**src/rtl/rr_dispatch_pkg.sv**
```systemverilog
// Shared types and helpers for the round-robin grant dispatcher.
// Latency: n/a (types and functions only).
// Backpressure: n/a.
package rr_dispatch_pkg;

    localparam int NUM_REQ = 4;

    typedef logic [1:0] src_t;

    // One-hot acknowledge vector for the given source index.
    function automatic logic [NUM_REQ-1:0] onehot_ack(input src_t src);
        logic [NUM_REQ-1:0] v;
        v      = '0;
        v[src] = 1'b1;
        return v;
    endfunction

endpackage

```
**src/rtl/rr_dispatch_fifo.sv**
```systemverilog
// Synchronous FIFO holding captured {src, data} entries in arrival order.
// Latency: a pushed entry is visible at pop_dat one edge after the push.
// Backpressure: push ignored when full, pop ignored when empty; no bypass.
//
// Ports:
//   clk, rst          clock, asynchronous active-high reset
//   push, push_dat    write request and entry
//   pop, pop_dat      read request and head entry (don't-care when empty)
//   full, empty       occupancy flags
//   count             occupancy, 0..DEPTH
module rr_dispatch_fifo #(
    parameter  int DEPTH = 4,
    parameter  int WIDTH = 34,
    localparam int PTR_W = $clog2(DEPTH),
    localparam int CNT_W = $clog2(DEPTH + 1)
) (
    input  logic             clk,
    input  logic             rst,
    input  logic             push,
    input  logic [WIDTH-1:0] push_dat,
    input  logic             pop,
    output logic [WIDTH-1:0] pop_dat,
    output logic             full,
    output logic             empty,
    output logic [CNT_W-1:0] count
);

    logic [PTR_W-1:0] wr_ptr_q, wr_ptr_d;
    logic [PTR_W-1:0] rd_ptr_q, rd_ptr_d;
    logic [CNT_W-1:0] count_q,  count_d;
    logic [WIDTH-1:0] mem_q [DEPTH];

    logic do_push;
    logic do_pop;

    assign full  = (count_q == CNT_W'(DEPTH));
    assign empty = (count_q == '0);
    assign count = count_q;

    // A full FIFO never accepts a write, even when a pop frees a slot in
    // the same cycle; the slot becomes usable on the following cycle.
    assign do_push = push && !full;
    assign do_pop  = pop  && !empty;

    always_comb begin
        wr_ptr_d = wr_ptr_q;
        rd_ptr_d = rd_ptr_q;
        count_d  = count_q;
        // Pointers are log2(DEPTH) wide, so they wrap on their own.
        if (do_push) begin
            wr_ptr_d = wr_ptr_q + PTR_W'(1);
        end
        if (do_pop) begin
            rd_ptr_d = rd_ptr_q + PTR_W'(1);
        end
        case ({do_push, do_pop})
            2'b10:   count_d = count_q + CNT_W'(1);
            2'b01:   count_d = count_q - CNT_W'(1);
            default: count_d = count_q;
        endcase
    end

    always_ff @(posedge clk or posedge rst) begin
        if (rst) begin
            wr_ptr_q <= '0;
            rd_ptr_q <= '0;
            count_q  <= '0;
        end else begin
            wr_ptr_q <= wr_ptr_d;
            rd_ptr_q <= rd_ptr_d;
            count_q  <= count_d;
        end
    end

    // Storage carries no reset; validity is tracked by count_q alone.
    always_ff @(posedge clk) begin
        if (do_push) begin
            mem_q[wr_ptr_q] <= push_dat;
        end
    end

    assign pop_dat = mem_q[rd_ptr_q];

endmodule

```
**src/rtl/rr_grant_dispatch.sv**
```systemverilog
// Qualifies the arbiter's encoded grant, acks the winner and queues its payload.
// Latency: ack same cycle as qualified grant; payload at out_data one edge later.
// Backpressure: out_ready=0 fills DEPTH entries, then ack is withheld until a pop.
//
// Ports:
//   arb_clk, arb_rst              clock, asynchronous active-high reset
//   arb_req[3:0], arb_gnt[1:0]    live requests and encoded arbiter grant
//   req_data0..req_data3          requester payloads
//   req_ack[3:0]                  one-hot combinational acknowledge
//   out_valid/out_ready           output handshake
//   out_data, out_src             head entry payload and source index
//   fifo_count                    occupancy
//   stat_cnt0..stat_cnt3          per-requester saturating ack counters,
//                                 present only with RR_GRANT_DISPATCH_STATS_EN
module rr_grant_dispatch
    import rr_dispatch_pkg::*;
#(
    parameter  int DATA_W = 32,
    parameter  int DEPTH  = 4,
    localparam int CNT_W  = $clog2(DEPTH + 1)
) (
    input  logic              arb_clk,
    input  logic              arb_rst,
    input  logic [3:0]        arb_req,
    input  logic [1:0]        arb_gnt,
    input  logic [DATA_W-1:0] req_data0,
    input  logic [DATA_W-1:0] req_data1,
    input  logic [DATA_W-1:0] req_data2,
    input  logic [DATA_W-1:0] req_data3,
    output logic [3:0]        req_ack,
    output logic              out_valid,
    input  logic              out_ready,
    output logic [DATA_W-1:0] out_data,
    output logic [1:0]        out_src,
    output logic [CNT_W-1:0]  fifo_count
`ifdef RR_GRANT_DISPATCH_STATS_EN
    ,
    output logic [15:0]       stat_cnt0,
    output logic [15:0]       stat_cnt1,
    output logic [15:0]       stat_cnt2,
    output logic [15:0]       stat_cnt3
`endif
);

    typedef struct packed {
        src_t              src;
        logic [DATA_W-1:0] data;
    } entry_t;

    logic              qual;
    logic              push;
    logic              pop;
    logic              full;
    logic              empty;
    logic [DATA_W-1:0] sel_data;
    entry_t            push_ent;
    entry_t            head_ent;

    // The arbiter parks arb_gnt at 0 when idle, so a grant only counts
    // when the granted requester is still asserting its request.
    assign qual = arb_req[arb_gnt];
    assign push = qual && !full;
    assign pop  = out_valid && out_ready;

    assign req_ack = push ? onehot_ack(arb_gnt) : 4'b0000;

    always_comb begin
        sel_data = req_data0;
        case (arb_gnt)
            2'd0:    sel_data = req_data0;
            2'd1:    sel_data = req_data1;
            2'd2:    sel_data = req_data2;
            default: sel_data = req_data3;
        endcase
    end

    assign push_ent.src  = arb_gnt;
    assign push_ent.data = sel_data;

    rr_dispatch_fifo #(
        .DEPTH (DEPTH),
        .WIDTH ($bits(entry_t))
    ) u_fifo (
        .clk      (arb_clk),
        .rst      (arb_rst),
        .push     (push),
        .push_dat (push_ent),
        .pop      (pop),
        .pop_dat  (head_ent),
        .full     (full),
        .empty    (empty),
        .count    (fifo_count)
    );

    assign out_valid = !empty;
    assign out_data  = head_ent.data;
    assign out_src   = head_ent.src;

`ifdef RR_GRANT_DISPATCH_STATS_EN
    logic [NUM_REQ-1:0][15:0] stat_cnt_q;
    logic [NUM_REQ-1:0][15:0] stat_cnt_d;

    // Counters stick at all-ones rather than wrapping.
    always_comb begin
        stat_cnt_d = stat_cnt_q;
        for (int i = 0; i < NUM_REQ; i++) begin
            if (req_ack[i] && (stat_cnt_q[i] != 16'hFFFF)) begin
                stat_cnt_d[i] = stat_cnt_q[i] + 16'd1;
            end
        end
    end

    always_ff @(posedge arb_clk or posedge arb_rst) begin
        if (arb_rst) begin
            stat_cnt_q <= '0;
        end else begin
            stat_cnt_q <= stat_cnt_d;
        end
    end

    assign stat_cnt0 = stat_cnt_q[0];
    assign stat_cnt1 = stat_cnt_q[1];
    assign stat_cnt2 = stat_cnt_q[2];
    assign stat_cnt3 = stat_cnt_q[3];
`endif

endmodule

```
**config.mk**
```make
export PLATFORM = ihp-sg13g2
export DESIGN_NAME = rr_grant_dispatch
export DESIGN_NICKNAME = d
export VERILOG_FILES = /design/src/rtl/rr_dispatch_pkg.sv /design/src/rtl/rr_dispatch_fifo.sv /design/src/rtl/rr_grant_dispatch.sv
export SDC_FILE = /design/constraint.sdc
export NUM_CORES = 1
export LEC_CHECK = 0
export ABC_AREA = 0
export BUFFER_PORTS_ARGS = -buffer_cell sg13g2_buf_2
export CORE_MARGIN = 30
export CORE_UTILIZATION = 56
export CTS_BUF_LIST = sg13g2_buf_8
export DETAILED_ROUTE_END_ITERATION = 6
export HOLD_SLACK_MARGIN = 0.05
export MAX_ROUTING_LAYER = Metal4
export PLACE_DENSITY = 0.84
export SYNTH_ARGS = -nofsm -noshare
export SYNTH_HDL_FRONTEND = slang
export SYNTH_SLANG_ARGS = --single-unit
```
**constraint.sdc**
```tcl
create_clock -name arb_clk -period 1.5 [get_ports arb_clk]
set_clock_uncertainty 0.15 [all_clocks]
set_input_delay 0.075 -clock arb_clk [delete_from_list [all_inputs] [get_ports arb_clk]]
set_output_delay 0.075 -clock arb_clk [all_outputs]
set_load 0.05 [all_outputs]
```
**ihp-sg13g2_excerpts/config.mk**
```make
# Some lines of ihp-sg13g2/config.mk
# The design's config.mk overrides what is set with ?=.
export DONT_USE_CELLS += \
sg13g2_lgcp_1 \
sg13g2_sighold \
sg13g2_slgcp_1 \
sg13g2_dfrbp_2
export CORE_MARGIN ?= 17.5
export PLACE_DENSITY ?= 0.65
export MIN_ROUTING_LAYER    ?= Metal2
export MAX_ROUTING_LAYER    ?= Metal5
```
**ihp-sg13g2_excerpts/tech.lef**
```lef
# Some lines of ihp-sg13g2/lef/sg13g2_tech.lef
LAYER Metal1
  TYPE ROUTING ;
  DIRECTION HORIZONTAL ;
  PITCH 0.42 ;
  WIDTH 0.16 ;
END Metal1
LAYER Metal2
  TYPE ROUTING ;
  DIRECTION VERTICAL ;
  PITCH 0.48 ;
  WIDTH 0.20 ;
END Metal2
LAYER Metal3
  TYPE ROUTING ;
  DIRECTION HORIZONTAL ;
  PITCH 0.42 ;
  WIDTH 0.20 ;
END Metal3
LAYER Metal4
  TYPE ROUTING ;
  DIRECTION VERTICAL ;
  PITCH 0.48 ;
  WIDTH 0.20 ;
END Metal4
LAYER Metal5
  TYPE ROUTING ;
  DIRECTION HORIZONTAL ;
  PITCH 0.42 ;
  WIDTH 0.20 ;
END Metal5
# Some lines of ihp-sg13g2/lef/sg13g2_stdcell.lef
SITE CoreSite
  CLASS CORE ;
  SIZE 0.48 BY 3.78 ;
END CoreSite
```
**ihp-sg13g2_excerpts/setRC.tcl**
```tcl
# Some lines of ihp-sg13g2/setRC.tcl
# kohm/um and pF/um, for estimates until the routed wires are extracted.
set_layer_rc -layer Metal2 -resistance 2.53519E-03 -capacitance 1.69121E-04
set_layer_rc -layer Metal3 -resistance 1.54329E-03 -capacitance 1.82832E-04
set_layer_rc -layer Metal4 -resistance 6.31424E-04 -capacitance 1.66454E-04
set_layer_rc -layer Metal5 -resistance 6.84051E-04 -capacitance 8.57431E-05
set_wire_rc -signal -resistance 2.07259E-03 -capacitance 1.73072E-04
set_wire_rc -clock -resistance 2.48603E-03 -capacitance 1.44812E-04
```
**ihp-sg13g2_excerpts/cells.lib**
```liberty
/* Excerpt of the cell library that the flow read, with its values unchanged. Cells: for some kinds
   of gate, the type with the most total area after synthesis of the first run. It also covers part
   of the worst setup path after layout of the first run. Delay tables are given for some arcs of
   that path, cut to the rows and columns near its slews and loads. Everything else is left out. */
/* ihp-sg13g2/lib/sg13g2_stdcell_typ_1p20V_25C.lib */
library (sg13g2_stdcell_typ_1p20V_25C) {
  delay_model : table_lookup;
  capacitive_load_unit (1,pf);
  leakage_power_unit : "1pW";
  time_unit : "1ns";
  voltage_unit : "1V";
  nom_temperature : 25;
  nom_voltage : 1.2;
  operating_conditions (sg13g2_stdcell_typ_1p20V_25C) {
    process : 1;
    temperature : 25;
    voltage : 1.2;
  }
  lu_table_template (TIMING_DELAY_7x7ds1) {
    variable_1 : input_net_transition;
    variable_2 : total_output_net_capacitance;
  }
  cell (sg13g2_buf_16) {
    area : 45.36;
    cell_leakage_power : 1385.39;
    pin (X) {
      direction : "output";
      function : "A";
    }
    pin (A) {
      direction : "input";
      capacitance : 0.0170499;
      rise_capacitance : 0.0173358;
      fall_capacitance : 0.016764;
    }
  }
  cell (sg13g2_buf_2) {
    area : 9.072;
    pin (X) {
      direction : "output";
      function : "A";
      timing () {
        related_pin : "A";
        timing_sense : positive_unate;
        timing_type : combinational;
        cell_rise (TIMING_DELAY_7x7ds1) {
          index_1 ("0.0966, 0.174");
          index_2 ("0.0468, 0.078");
          values ( \
            "0.164723, 0.20844", \
            "0.190429, 0.234213" \
          );
        }
        cell_fall (TIMING_DELAY_7x7ds1) {
          index_1 ("0.0186, 0.0966");
          index_2 ("0.001, 0.0468, 0.078");
          values ( \
            "0.0610477, 0.122568, 0.157706", \
            "0.0973287, 0.160149, 0.195372" \
          );
        }
      }
    }
    pin (A) {
      direction : "input";
      capacitance : 0.00261926;
      rise_capacitance : 0.002663;
      fall_capacitance : 0.00257552;
    }
  }
  cell (sg13g2_dfrbpq_1) {
    area : 48.9888;
    cell_leakage_power : 510.516;
    pin (Q) {
      direction : "output";
      function : "IQ";
    }
    pin (CLK) {
      direction : "input";
      capacitance : 0.00276968;
      rise_capacitance : 0.00296935;
      fall_capacitance : 0.00253673;
    }
    pin (D) {
      direction : "input";
      capacitance : 0.00141962;
      rise_capacitance : 0.00140953;
      fall_capacitance : 0.00142972;
    }
    pin (RESET_B) {
      direction : "input";
      capacitance : 0.00508666;
      rise_capacitance : 0.00509659;
      fall_capacitance : 0.00507838;
    }
    ff (IQ,IQN) {
      clear : "RESET_B'";
      clocked_on : "CLK";
      next_state : "D";
    }
  }
  cell (sg13g2_dlygate4sd3_1) {
    area : 16.3296;
    pin (X) {
      direction : "output";
      function : "A";
      timing () {
        related_pin : "A";
        timing_sense : positive_unate;
        timing_type : combinational;
        cell_fall (TIMING_DELAY_7x7ds1) {
          index_1 ("0.0186, 0.0966");
          index_2 ("0.001, 0.0234");
          values ( \
            "0.35893, 0.437052", \
            "0.402075, 0.480173" \
          );
        }
      }
    }
    pin (A) {
      direction : "input";
      capacitance : 0.00150175;
      rise_capacitance : 0.00148316;
      fall_capacitance : 0.00152035;
    }
  }
  cell (sg13g2_mux4_1) {
    area : 38.1024;
    cell_leakage_power : 464.975;
    pin (X) {
      direction : "output";
      function : "(A0*(!S0*!S1))+(A1*(S0*!S1))+(A2*(!S0*S1))+(A3*(S0*S1))";
    }
    pin (A0) {
      direction : "input";
      capacitance : 0.0027824;
      rise_capacitance : 0.00282588;
      fall_capacitance : 0.00273892;
    }
    pin (A1) {
      direction : "input";
      capacitance : 0.00275974;
      rise_capacitance : 0.00280055;
      fall_capacitance : 0.00271894;
    }
    pin (A2) {
      direction : "input";
      capacitance : 0.00278105;
      rise_capacitance : 0.0028228;
      fall_capacitance : 0.0027393;
    }
    pin (A3) {
      direction : "input";
      capacitance : 0.00284281;
      rise_capacitance : 0.00288339;
      fall_capacitance : 0.00280222;
    }
    pin (S0) {
      direction : "input";
      capacitance : 0.00824878;
      rise_capacitance : 0.00983066;
      fall_capacitance : 0.0066669;
    }
    pin (S1) {
      direction : "input";
      capacitance : 0.00501805;
      rise_capacitance : 0.0050733;
      fall_capacitance : 0.0049628;
    }
  }
  cell (sg13g2_nor3_1) {
    area : 9.072;
    pin (Y) {
      direction : "output";
      function : "!(A+B+C)";
      timing () {
        related_pin : "B";
        timing_sense : negative_unate;
        timing_type : combinational;
        cell_rise (TIMING_DELAY_7x7ds1) {
          index_1 ("0.0186, 0.0966, 0.174");
          index_2 ("0.001, 0.0234");
          values ( \
            "0.0713288, 0.270165", \
            "0.0964829, 0.298894", \
            "0.112423, 0.325133" \
          );
        }
      }
    }
    pin (A) {
      direction : "input";
      capacitance : 0.00301098;
      rise_capacitance : 0.00297013;
      fall_capacitance : 0.00305182;
    }
    pin (B) {
      direction : "input";
      capacitance : 0.00302226;
      rise_capacitance : 0.00301265;
      fall_capacitance : 0.00303188;
    }
    pin (C) {
      direction : "input";
      capacitance : 0.00289876;
      rise_capacitance : 0.00297618;
      fall_capacitance : 0.00282134;
    }
  }
}
```
# --- Yosys cells after proc, flatten, opt, wreduce, memory -nomap -nowiden ---
# Memory sizes are Yosys's and may differ from the RTL's.
# Index checks and enable logic that the tools add are counted.
op_classes:
  n_addsub: 4
  magnitude_cmp: 2
  n_eq_ne: 5
  n_mux: 9
  reduce_logical: 10
ops:
  columns: ["cell", "n"]
  rows:
  - ["$pmux W32 S3", 1]
  - ["$pmux W3 S2", 1]
  - ["$logic_and A1 B1 Y1", 5]
  - ["$add A2 B1 Y2 const B", 2]
  - ["$eq A2 B1 Y1 const B", 2]
  - ["$eq A2 B2 Y1 const B", 2]
  - ["$mux W1", 4]
  - ["$mux W4", 1]
  - ["$add A3 B1 Y3 const B", 1]
  - ["$eq A3 B3 Y1 const B", 1]
  - ["$logic_not A3 Y1", 1]
  - ["$lt A2 B3 Y1 const B", 1]
  - ["$sub A3 B1 Y3 const B", 1]
  - ["$bmux W1 S2", 1]
  - ["$demux W1 S2", 1]
  - ["$ge A2 B1 Y1 const B", 1]
  - ["$logic_not A1 Y1", 2]
  - ["$logic_not A2 Y1", 1]
  - ["$reduce_bool A2 Y1", 1]
word_totals:
  register_bits: 7
  mem_bits_rw: 136
  in_bits: 137
  out_inout_bits: 42
  elab_cells: 34
  memories: 1
mem_list:
  columns: ["memory", "words", "word_bits", "rd", "rd_ports_with_merged_regs", "write_ports", "line_no", "source"]
  rows:
  - ["u_fifo.mem_q", 4, 34, 1, 0, 1, "rr_dispatch_fifo.sv:31", "logic [WIDTH-1:0] mem_q [DEPTH];"]

# --- Longest topological paths before layout ---
# Gate-level depths: netlist of the first run.
depth:
  ltp_word: 6
  mapped_depth: 8

# --- Hierarchy ---
# A second synthesis of the first run with hierarchy kept.
unflattened:
  hier_cells: 435
  hier_area_um2: 13582.6
modules_own_cells:
  columns: ["mod", "instances", "cells_per_inst", "area_per_inst_um2", "seq_area_each_um2"]
  rows:
  - ["rr_dispatch_fifo", 1, 382, 11935.1, 7005.4]
  - ["rr_grant_dispatch", 1, 53, 1647.5, 0.0]

# --- Least setup slack after synthesis of the first run ---
# Ideal clock, no wire load.
synth_timing:
  path_type: "register -> output"
  from: "reg u_fifo.count_q[1] (netlist: u_fifo.count[1])"
  to: "out req_ack[0]"
  t_arrival_ps: 1191
  t_required_ps: 1275
  path_slack_ps: 84
  path_stages_with_launch: 5
  path_cell_list: "dfrbpq_1 > buf_1 > o21ai_1 > buf_8 > nor3_1"
synth_via:
  elab_chain_cells: 4
synth_rtl:
  columns: ["element", "line_no", "source"]
  rows:
  - ["from (decl)", "rr_dispatch_fifo.sv:30", "logic [CNT_W-1:0] count_q, count_d;"]
  - ["from (signal assigned)", "rr_dispatch_fifo.sv:71", "count_q <= count_d;"]
  - ["$eq A3 B3 Y1", "rr_dispatch_fifo.sv:36", "assign full = (count_q == CNT_W'(DEPTH));"]
  - ["$logic_not A1 Y1", "rr_grant_dispatch.sv:62", "assign push = qual && !full;"]
  - ["$logic_and A1 B1 Y1", "rr_grant_dispatch.sv:62", null]
  - ["$mux W4", "rr_grant_dispatch.sv:65", "assign req_ack = push ? onehot_ack(arb_gnt) : 4'b0000;"]
  - ["to (decl)", "rr_grant_dispatch.sv:30", "output logic [3:0] req_ack,"]
# No other way between the ends.

# --- Final worst setup path of the first run ---
layout_timing:
  from: "in arb_gnt[1]"
  to: "out req_ack[1]"
layout_via:
  elab_chain_cells: 5
  elab_cells_between_ends: 9
  classes_between: "order compare (2); mux (5); reduce/logical (2)"
layout_rtl:
  columns: ["element", "line_no", "source"]
  rows:
  - ["from (decl)", "rr_grant_dispatch.sv:25", "input logic [1:0] arb_gnt,"]
  - ["$lt A2 B3 Y1 (implied by the code) or $ge A2 B1 Y1 (tied branches)", "rr_dispatch_pkg.sv:14", "v[src] = 1'b1;"]
  - ["$logic_and A1 B1 Y1 (implied by the code)", "rr_dispatch_pkg.sv:14", null]
  - ["$mux W1 (implied by the code)", "rr_dispatch_pkg.sv:14", null]
  - ["$demux W1 S2", "rr_dispatch_pkg.sv:14", null]
  - ["$mux W4 *", "rr_grant_dispatch.sv:65", null]
# Every way passes the cells marked *; elsewhere a longest branch is shown, timed or not. The select of a mux whose other input is x is not followed.

# --- Use of the excerpt's cells after synthesis of the first run ---
synth_cell_usage:
  columns: ["lib_cell", "n", "area_um2"]
  rows:
  - ["dfrbpq_1", 143, 7005.4]
  - ["mux4_1", 67, 2552.9]
  - ["buf_16", 9, 408.2]
  - ["buf_2", 7, 63.5]
  - ["nor3_1", 5, 45.4]
  - ["other types (20)", 190, 3099.0]
  - ["total", 421, 13174.4]

# --- Cell delays on the worst setup path of the routed design of the first run ---
# Loads are pin plus wire capacitance. Wire resistance can move a delay away from a plain table lookup.
layout_launch:
  path_type: "input -> output"
  port_arrival_ns: 0.0750
layout_arcs:
  columns: ["lib_cell", "arc", "edge_in_out", "input_wire_delay_ns", "in_slew_ns", "load_cap_pF", "cell_delay_ns", "t_out_ns"]
  rows:
  - ["dlygate4sd3_1", "A -> X", "fall -> fall", 0.0000, 0.0001, 0.0054, 0.3642, 0.4392]
  - ["buf_2", "A -> X", "fall -> fall", 0.0001, 0.0436, 0.0147, 0.0912, 0.5305]
  - ["buf_2", "A -> X", "fall -> fall", 0.0001, 0.0351, 0.0456, 0.1276, 0.6581]
  - ["buf_2", "A -> X", "fall -> fall", 0.0004, 0.0825, 0.0352, 0.1371, 0.7957]
  - ["buf_2", "A -> X", "fall -> fall", 0.0007, 0.0669, 0.0470, 0.1454, 0.9417]
  - ["nor3_1", "B -> Y", "fall -> rise", 0.0003, 0.0814, 0.0069, 0.1448, 1.0868]
  - ["buf_2", "A -> X", "rise -> rise", 0.0001, 0.1246, 0.0565, 0.1868, 1.2736]
layout_path_end:
  t_arrival_ns: 1.2749
  t_required_ns: 1.2750
  path_slack_ns: 0.0001

==> results of run 1 <==
## routing by layer
metal,vias to the layer above,track usage
Metal5,-,-
Metal4,0,0
Metal3,100,0.128
Metal1,2665,-
Metal2,2426,0.240
## power groups by stage
stage	Sequential, µW	Clock [µW]	Combinational (µW)
2_1_floorplan	8320	0	5330
3_3_place_gp	8500	0	6670
3_5_place_dp	8600	0	6750
4_1_cts	8570	3690	6990
5_1_grt	8720	3870	7390
6_report	8570	3660	7020
## final cells by class
cell class | count | area share
sequential | 143 | 0.374
multi-input combinational | 234 | 0.287
timing repair buffer | 343 | 0.218
clock buffer | 49 | 0.0617
tie | 136 | 0.0527
clock inverter | 15 | 0.00436
inverter | 7 | 0.00203
## synth_stat cells (all sizes together)
master / n
and3: 1
and2: 1
tiehi: 1
nor2b: 2
o21ai: 3
mux2: 136
nand2: 1
dfrbpq: 143
nand2b: 2
xnor2: 6
inv: 7
a21oi: 2
nand3b: 1
buf: 36
mux4: 67
nor3: 8
or3: 1
nand3: 1
nor2: 1
a221oi: 1
## worst min-delay path, delay by kind of cell
family | cells | cell delay (ns)
muxes | 2 | 0.32
buffers and inverters | 1 | 0.05
## registers in the layout, summed over array words and instances, names as in the netlist
name and count:
u_fifo.rd_ptr_q 2, u_fifo.wr_ptr_q 2, u_fifo.count 3, u_fifo.mem_q 136
## kinds of logic (layout without fill, tap and decap cells)
group	after synthesis	after routing	synth area share
muxes	203	203	0.381
buffers and inverters	43	414	0.0602
DFF	143	143	0.532
and+or+nand+nor	19	19	0.0153
AOI/OAI and AO/OA	6	6	0.00454
xor gates and xnor gates	6	6	0.00661
other	1	136	0.000551
## repair_timing
| action | in CTS | in global routing |
|---|---|---|
| hold endpoints to repair | 112 | 4 |
| hold buffers | 99 | 5 |
| endpoints found under the setup margin | 26 | 69 |
| gates resized for setup | 5 | 13 |
| pin swaps | 0 | 1 |
| setup buffers | 0 | 5 |
## final timing paths
kind | startpoint | endpoint | slack [ns] | cells past startpoint
max | arb_gnt[1] | req_ack[1] | 0.0001 | 7
min | req_data1[0] | u_fifo.mem_q[1][0]$_DFFE_PP_ | 0.06 | 3
max reg2reg | u_fifo.count[1]$_DFFE_PP0P_ | u_fifo.mem_q[3][24]$_DFFE_PP_ | 0.11 | 6
min reg2reg | u_fifo.mem_q[3][2]$_DFFE_PP_ | u_fifo.mem_q[3][2]$_DFFE_PP_ | 0.16 | 1
max in group asynchronous | arb_rst | u_fifo.wr_ptr_q[1]$_DFFE_PP0P_ | 0.82 | 3
min in group asynchronous | arb_rst | u_fifo.rd_ptr_q[0]$_DFFE_PP0P_ | 0.35 | 3
## metrics by stage
stage | setup WS [ns] | hold WS, ns | total power (µW) | util
6_report | 0.000128 | 0.0605 | 19200 | 0.809
5_1_grt | -0.0574 | 0.0505 | 20000 | 0.809
4_1_cts | 0.00483 | 0.0503 | 19200 | 0.802
3_5_place_dp | 0.00694 | 0.155 | 15400 | 0.678
3_3_place_gp | 0.0589 | 0.155 | 15200 | 0.678
2_1_floorplan | 0.0840 | 0.0476 | 13700 | -
==> key figures, run 1 <==
Clock tree
  • CTS Sinks: 143
  • Total CTS buffers: 49
  • Clk slew on worst S/H paths: 0.02 ns
  • H-tree levels: 5
  • CTS tree: done
  • Root Buffer: buf_8
  • Worst skew pair latency: 0.30 ns
  • Max Root-Sink Buffers: 3

Timing
  • Final hold vios: 0
  • Peak Freq: 667 MHz
  • Final period demand of the worst path: 1.50 ns
  • Max-slew headroom: 0.850
  • Worst slew pin tran: 0.377 ns
  • Setup TNS: 0 ns
  • Slew Viols, Final: 0
  • Max-fanout violation count: 1
  • RSZ-0062 raised after global routing: yes
  • Setup violators final: 0
  • Final worst path period share: 1.00

Yosys
  • Yosys top cell area share: 0.532
  • Mapped Cells: 421
  • Dominant cell type by area after synthesis: dfrbpq_1
  • Post-synthesis cell area: 13200 µm²
  • Synth Register Bits: 143
  • Sequential area share after synthesis: 0.532
  • Netlist cell types: 25
  • Synth warn: 1
  • Synth area leaders: dfrbpq_1 53%, mux4_1 19%, mux2_1 19%, buf_16 3.1%, buf_8 1.4%
  • Syn Area/Cell: 31.3 µm²

Global route
  • Largest net degree at the start of global routing: 17
  • Number of global-route vias before repair: 5789
  • Grt total ovfl: 0
  • First-pass GRT wire length: 45200 µm
  • Total track usage: 0.123
  • Initial antenna violation count: 0

Run status
  • Failing checks: max-fanout violations
  • Outcome: complete, but fails checks

Power
  • Part of the power in registers: 0.445
  • Switching Fraction: 0.281
  • Gate power share: 0.365
  • PD cells: 1030 nW/µm²
  • Clk pwr share: 0.190
  • Internal Power: 13800 µW
  • Peak supply drop: 0.0131 V
  • Net Sw Power: 5420 µW
  • Leakage: 0.472 µW

Critical path
  • CP required: 1.27 ns
  • Crit path max-delay family: buffers and inverters
  • Crit path cell chain: dlygate4sd3_1, buf_2, buf_2, buf_2, buf_2, nor3_1, buf_2
  • Crit Path Class: in -> out
  • Worst path max stage delay: 0.36 ns
  • CP Max Fanout: 7
  • Setup crit end kind: primary output
  • CP most frequent cell: buf_2
  • Buf/Inv on CP: 6
  • Crit path max-delay cell type: dlygate4sd3_1
  • Startpoint class of the critical path: primary input
  • Crit path DAT: 1.27 ns

Cells and area
  • FF/Latch Area: 7010 µm²
  • Final Cell Area: 18700 µm²
  • Fillers: 757
  • Multi-input logic area: 5380 µm²
  • Final Non-Filler Cells: 927
  • Diodes inserted: 0
  • Area growth syn-to-layout: 42.2%
  • Commonest non-fill, non-tap cell in the layout: buf_2
  • Share of cells above drive strength 1: 0.292
  • Nets: 1051
  • Commonest cells after routing, fill and taps aside: 193 x buf_2, 142 x dfrbpq_1, 136 x mux2_1, 136 x tiehi, 104 x dlygate4sd3_1

Routing
  • Final wirelength: 30900 µm
  • Highest Signal Layer: Metal4
  • DR pass1 iterations: 4
  • Iter 0 DRT Violations: 316
  • Metal4 Wirelength: 692 µm
  • DR WL/cell: 33.4 µm
  • Remaining antenna violation count: 0
  • Wl on Metal2: 17900 µm
  • Vias per Instance: 5.60
  • Metal3 WL post-DR: 12300 µm
  • Residual DRC: 0
  • Total number of vias: 5191

Placed design
  • Port bufs: 178
  • Detailed placement HPWL: 21400 µm
  • # placed instances: 754
  • GP Congestion: 0.739
  • DP Area: 15700 µm²

Run
  • MaxCap Viol Count: 0

Die
  • Core footprint: 23200 µm²
  • Starting Density: 0.569
  • Tap cells: 0
  • Rows: 40
  • Die width: 213 µm
  • Die area: 45500 µm²
  • Ports: 179
  • Chip Height: 213 µm

Min path
  • Hold WC Path Type: in -> reg
(Power assumes the default switching activity.)
==> run 2: changes to the inputs <==
PLACE_DENSITY = 0.88   (was 0.84)
==> run 2 against run 1 <==
Compared with the run above:
- the flow still finishes with violations (max-fanout violations)
- register-to-register slack worse by 0.03 ns
- critical path depth is the same
- hold slack lost 0.00068 ns
- first-iteration DRC count down 9.2%
- fmax is 3.2% higher
- total power rose by 0.17%
- clock power barely moved
- largest power group unchanged
- highest routed layer unchanged
==> key figures, run 2 (same netlist as run 1, synthesis figures left out) <==
Cells and area
  • Reg with most FFs: u_fifo.mem_q
  • Post-layout util: 0.783
  • Max reg flops: 136
  • Area growth syn-to-layout: 37.7%
  • Commonest cells after routing, fill and taps aside: 198 x buf_2, 143 x dfrbpq_1, 136 x mux2_1, 136 x tiehi, 72 x dlygate4sd3_1
  • Fillers: 814
  • Share of cells above drive strength 1: 0.302
  • Final Non-Filler Cells: 893
  • Nets: 1017
  • Final Cell Area: 18100 µm²
  • Commonest non-fill, non-tap cell in the layout: buf_2
  • Diodes inserted: 0

Timing
  • Final period demand of the worst path: 1.45 ns
  • Max-slew headroom: 0.870
  • Final worst path period share: 0.969
  • Final hold vios: 0
  • Setup TNS: 0 ns
  • Max-fanout violation count: 1
  • Worst slew pin tran: 0.327 ns
  • Slew Viols, Final: 0
  • Peak Freq: 688 MHz
  • Setup violators final: 0
  • RSZ-0062 raised after global routing: no

Placed design
  • # placed instances: 757
  • GP Congestion: 0.737
  • Detailed placement HPWL: 22700 µm
  • Port bufs: 178
  • DP Area: 15700 µm²

Critical path
  • Worst setup path end: u_fifo.mem_q[1][31]$_DFFE_PP_
  • Worst path max stage delay: 0.41 ns
  • CP required: 1.52 ns
  • Crit path cell chain: buf_2, buf_4, buf_2, buf_1, mux4_1, dlygate4sd3_1, mux2_1
  • Buf/Inv on CP: 5
  • Crit path DAT: 1.48 ns
  • Startpoint class of the critical path: primary input
  • Crit path max-delay family: buffers and inverters
  • CP Max Fanout: 8
  • Worst R2R End: u_fifo.mem_q[2][14]$_DFFE_PP_
  • Critical path depth: 7
  • Register-to-Register Path Depth: 6
  • Crit. Startpoint: arb_gnt[0]
  • Crit Path Class: in -> reg
  • Crit path max-delay cell type: dlygate4sd3_1
  • CP most frequent cell: buf_2
  • Setup crit end kind: register
  • Worst reg2reg setup slack: 0.08 ns
  • R2R Path Start: u_fifo.count[1]$_DFFE_PP0P_

Clock tree
  • Worst skew pair latency: 0.30 ns
  • Clk slew on worst S/H paths: 0.03 ns
  • Root Buffer: buf_8
  • Max Root-Sink Buffers: 3
  • CTS tree: done
  • CTS Sinks: 143
  • H-tree levels: 5
  • Total CTS buffers: 49

Die
  • Starting Density: 0.569
  • Rows: 40
  • Die width: 213 µm
  • Die area: 45500 µm²
  • Core footprint: 23200 µm²
  • Tap cells: 0
  • Ports: 179
  • Chip Height: 213 µm

Power
  • Total Power: 19300 µW
  • Leakage: 0.490 µW
  • Peak supply drop: 0.00885 V
  • PD cells: 1060 nW/µm²

Global route
  • Initial antenna violation count: 0
  • Grt total ovfl: 0
  • Number of global-route vias before repair: 5662
  • First-pass GRT wire length: 45100 µm
  • Largest net degree at the start of global routing: 17
  • Total track usage: 0.123

Routing
  • Metal4 Wirelength: 510 µm
  • Final wirelength: 30700 µm
  • Iter 0 DRT Violations: 287
  • Remaining antenna violation count: 0
  • DR pass1 iterations: 4
  • DR WL/cell: 34.3 µm
  • Residual DRC: 0
  • Metal3 WL post-DR: 12200 µm
  • Vias per Instance: 5.69
  • Wl on Metal2: 17900 µm
  • Total number of vias: 5081

Run status
  • Outcome: complete, but fails checks
  • Failing checks: max-fanout violations

Run
  • MaxCap Viol Count: 0

Min path
  • Hold WC Path Type: in -> reg
[run 2: cell count changes in the layout (fill, tap and decap cells not counted), sizes merged]
cell	before	now
buf	288	286
dlygate4sd3	104	72
[run 2: through the flow]
step / hold slack (ns) / setup slack, ns
finish: 0.0598 / 0.0460
global route: 0.0509 / 0.0109
CTS: 0.0509 / -0.0319
detailed placement: 0.154 / 0.0258
global placement: 0.156 / 0.0733
floorplan: 0.0476 / 0.0840
[run 2: area by class of cell]
class | instances | area [µm²] | area share
Clock buffer | 49 | 1160 | 0.0637
Multi-Input combinational cell | 234 | 5370 | 0.296
Clock inverter | 15 | 81.6 | 0.00450
Tie cell | 136 | 987 | 0.0544
Timing Repair Buffer | 309 | 3500 | 0.193
Inverter | 7 | 38.1 | 0.00210
Sequential cell | 143 | 7010 | 0.386
[run 2: worst min-delay path, stage by stage]
cell	delay, ns
buf_2	0.06
mux4_1	0.20
mux2_1	0.11
[run 2: worst min path at each step]
stage / start / endpoint / slack (ns) / cells past startpoint
5_1_grt: req_data3[24] / u_fifo.mem_q[1][24]$_DFFE_PP_ / 0.05 / 3
3_5_place_dp: out_ready / u_fifo.rd_ptr_q[1]$_DFFE_PP0P_ / 0.15 / 3
6_report: req_data2[22] / u_fifo.mem_q[0][22]$_DFFE_PP_ / 0.06 / 3
2_1_floorplan: out_ready / u_fifo.rd_ptr_q[1]$_DFFE_PP0P_ / 0.05 / 2
4_1_cts: req_data1[20] / u_fifo.mem_q[1][20]$_DFFE_PP_ / 0.05 / 3
3_3_place_gp: out_ready / u_fifo.rd_ptr_q[1]$_DFFE_PP0P_ / 0.16 / 3
[run 2: power breakdown]
group / internal (µW) / switching, µW / total [µW]
registers: 7820 / 749 / 8570
logic: 3540 / 3500 / 7040
clock network: 2420 / 1250 / 3670
[run 2: layer usage]
layer / share of wire / GRT usage
Metal2: 0.58 / 0.239
Metal4: 0.017 / 0
Metal3: 0.40 / 0.129
Metal5: 0 / -
[run 2: repair_timing]
action,CTS,global route
hold buffers,69,3
gates resized for setup,4,8
hold endpoints to repair,81,3
setup buffers,0,0
endpoints found under the setup margin,22,44
==> run 3: changes to the inputs <==
CORE_UTILIZATION = 50   (was 56)
MAX_ROUTING_LAYER = not set   (was Metal4)
PLACE_DENSITY = 0.8   (was 0.88)
==> run 3 against run 2 <==
Compared with the run above:
- the flow still finishes with violations (max-fanout violations)
- cell count up 0.78%
- core utilization down 7.0 points
- clock power is essentially flat
- sequential share of layout area fell by 0.36 points
- critical path type is now reg -> reg
- largest power group unchanged
==> key figures, run 3 (same netlist as run 1, synthesis figures left out) <==
Run status
  • Outcome: complete, but fails checks
  • Failing checks: max-fanout violations

Critical path
  • Setup crit end kind: register
  • CP required: 1.53 ns
  • Worst path max stage delay: 0.25 ns
  • Startpoint class of the critical path: register
  • Worst R2R End: u_fifo.mem_q[1][1]$_DFFE_PP_
  • CP Max Fanout: 8
  • Crit path max-delay cell type: dfrbpq_1
  • Crit path cell chain: o21ai_1, buf_2, nor3_2, buf_1, mux2_1
  • R2R Path Start: u_fifo.count[1]$_DFFE_PP0P_
  • Register-to-Register Path Depth: 5
  • Crit Path Class: reg -> reg
  • Worst reg2reg setup slack: 0.08 ns
  • Crit path DAT: 1.45 ns

Min path
  • Worst Hold Launch: arb_gnt[1]
  • Hold path depth: 3
  • Hold Path End: u_fifo.mem_q[2][33]$_DFFE_PP_
  • Hold WC Path Type: in -> reg

Routing
  • Final wirelength: 29500 µm
  • Iter 0 DRT Violations: 177
  • Remaining antenna violation count: 0
  • Residual DRC: 0
  • Total number of vias: 4924
  • DR pass1 iterations: 4
  • Vias per Instance: 5.47
  • DR WL/cell: 32.7 µm

Timing
  • Setup violators final: 0
  • Max-slew headroom: 0.858
  • Max-fanout violation count: 1
  • Peak Freq: 704 MHz
  • Worst slew pin tran: 0.355 ns
  • Hold slack: 0.0586 ns
  • Final hold vios: 0
  • Final worst path period share: 0.947
  • Slew Viols, Final: 0
  • Final period demand of the worst path: 1.42 ns

Power
  • Internal Power: 13800 µW
  • Part of the power in registers: 0.448
  • Gate power share: 0.362
  • Net Sw Power: 5360 µW
  • Leakage: 0.637 µW
  • Clk pwr share: 0.191
  • PD cells: 1050 nW/µm²
  • Switching Fraction: 0.280
  • Peak supply drop: 0.0121 V

Cells and area
  • Commonest non-fill, non-tap cell in the layout: buf_2
  • Fillers: 1024
  • Nets: 1024
  • Final Non-Filler Cells: 900
  • Multi-input logic area: 5380 µm²
  • Reg with most FFs: u_fifo.mem_q
  • Max reg flops: 136
  • Area growth syn-to-layout: 39.0%
  • Share of cells above drive strength 1: 0.297
  • FF/Latch Area: 7010 µm²
  • Diodes inserted: 0
  • Commonest cells after routing, fill and taps aside: 190 x buf_2, 142 x dfrbpq_1, 136 x mux2_1, 136 x tiehi, 82 x dlygate4sd3_1

Clock tree
  • CTS Sinks: 143
  • Total CTS buffers: 49
  • Clk slew on worst S/H paths: 0.03 ns
  • Root Buffer: buf_8
  • Worst skew pair latency: 0.30 ns
  • H-tree levels: 5
  • Max Root-Sink Buffers: 3
  • CTS tree: done

Global route
  • Initial antenna violation count: 0
  • Grt total ovfl: 0
  • Number of global-route vias before repair: 5466
  • Largest net degree at the start of global routing: 17
  • Total track usage: 0.0785
  • First-pass GRT wire length: 42800 µm

Placed design
  • Detailed placement HPWL: 22200 µm
  • Port bufs: 178
  • GP Congestion: 0.590
  • # placed instances: 752

Die
  • Rows: 42
  • Tap cells: 0
  • Die width: 222 µm
  • Starting Density: 0.513
  • Core footprint: 25700 µm²
  • Chip Height: 222 µm
  • Ports: 179
  • Die area: 49400 µm²

Run
  • MaxCap Viol Count: 0
## run 3: power groups by stage
| stage | clock [µW] | combinational, µW | sequential, µW |
|---|---|---|---|
| after global placement | 0 | 6680 | 8520 |
| after CTS | 3680 | 6980 | 8570 |
| final | 3650 | 6930 | 8570 |
| after detailed placement | 0 | 6770 | 8610 |
| after floorplan | 0 | 5330 | 8320 |
| after global routing | 3860 | 7340 | 8720 |
## run 3: how the worst max path moves through the flow
stage | startpoint | to | slack, ns
6_report | u_fifo.count[1]$_DFFE_PP0P_ | u_fifo.mem_q[1][1]$_DFFE_PP_ | 0.08
5_1_grt | u_fifo.count[1]$_DFFE_PP0P_ | u_fifo.mem_q[1][5]$_DFFE_PP_ | -0.006
4_1_cts | u_fifo.rd_ptr_q[0]$_DFFE_PP0P_ | out_src[1] | -0.04
3_5_place_dp | arb_gnt[0] | u_fifo.mem_q[0][5]$_DFFE_PP_ | -0.01
3_3_place_gp | arb_gnt[0] | u_fifo.mem_q[0][1]$_DFFE_PP_ | -0.01
2_1_floorplan | u_fifo.count[1]$_DFFE_PP0P_ | req_ack[0] | 0.08
## run 3: area by class of cell
cell class	instances	share of cell area
clock inverter	15	0.00446
sequential	143	0.383
clock buffer	49	0.0631
tie	136	0.0539
timing repair buffer	316	0.200
multi-input combinational	234	0.294
inverter	7	0.00208
## run 3: metrics by stage
| step | util | worst slack, ns | total power (µW) | cell area, µm² | TNS [ns] |
|---|---|---|---|---|---|
| after floorplan | - | 0.0840 | 13700 | 14200 | 0 |
| after global placement | 0.609 | -0.0107 | 15200 | 15600 | -0.0688 |
| after detailed placement | 0.609 | -0.0115 | 15400 | 15600 | -0.0511 |
| after CTS | 0.707 | -0.0415 | 19200 | 18100 | -0.568 |
| after global routing | 0.713 | -0.00608 | 19900 | 18300 | -0.0198 |
| final | 0.713 | 0.0791 | 19100 | 18300 | 0 |
## run 3: timing repair
item,CTS,global route
pin swaps,0,1
setup endpoints to repair,28,146
hold endpoints to repair,103,4
gates resized for setup,4,12
hold buffers,76,7
setup buffers,0,2
## run 3: worst max-delay path, delay by kind of cell (launching register included)
| family | cells | cell delay, ns |
|---|---|---|
| buffers and inverters | 2 | 0.39 |
| AND/OR/NAND/NOR | 1 | 0.15 |
| multiplexers | 1 | 0.21 |
| AO/OA/AOI/OAI | 1 | 0.16 |
| flip-flops | 1 | 0.25 |
## run 3: routing by layer
layer / vias to the layer above / GRT usage / routed length (µm)
Metal4: 0 / 0.00365 / 558
Metal5: - / 0 / 0
Metal1: 2617 / - / -
Metal2: 2250 / 0.203 / 16900
Metal3: 57 / 0.117 / 12000
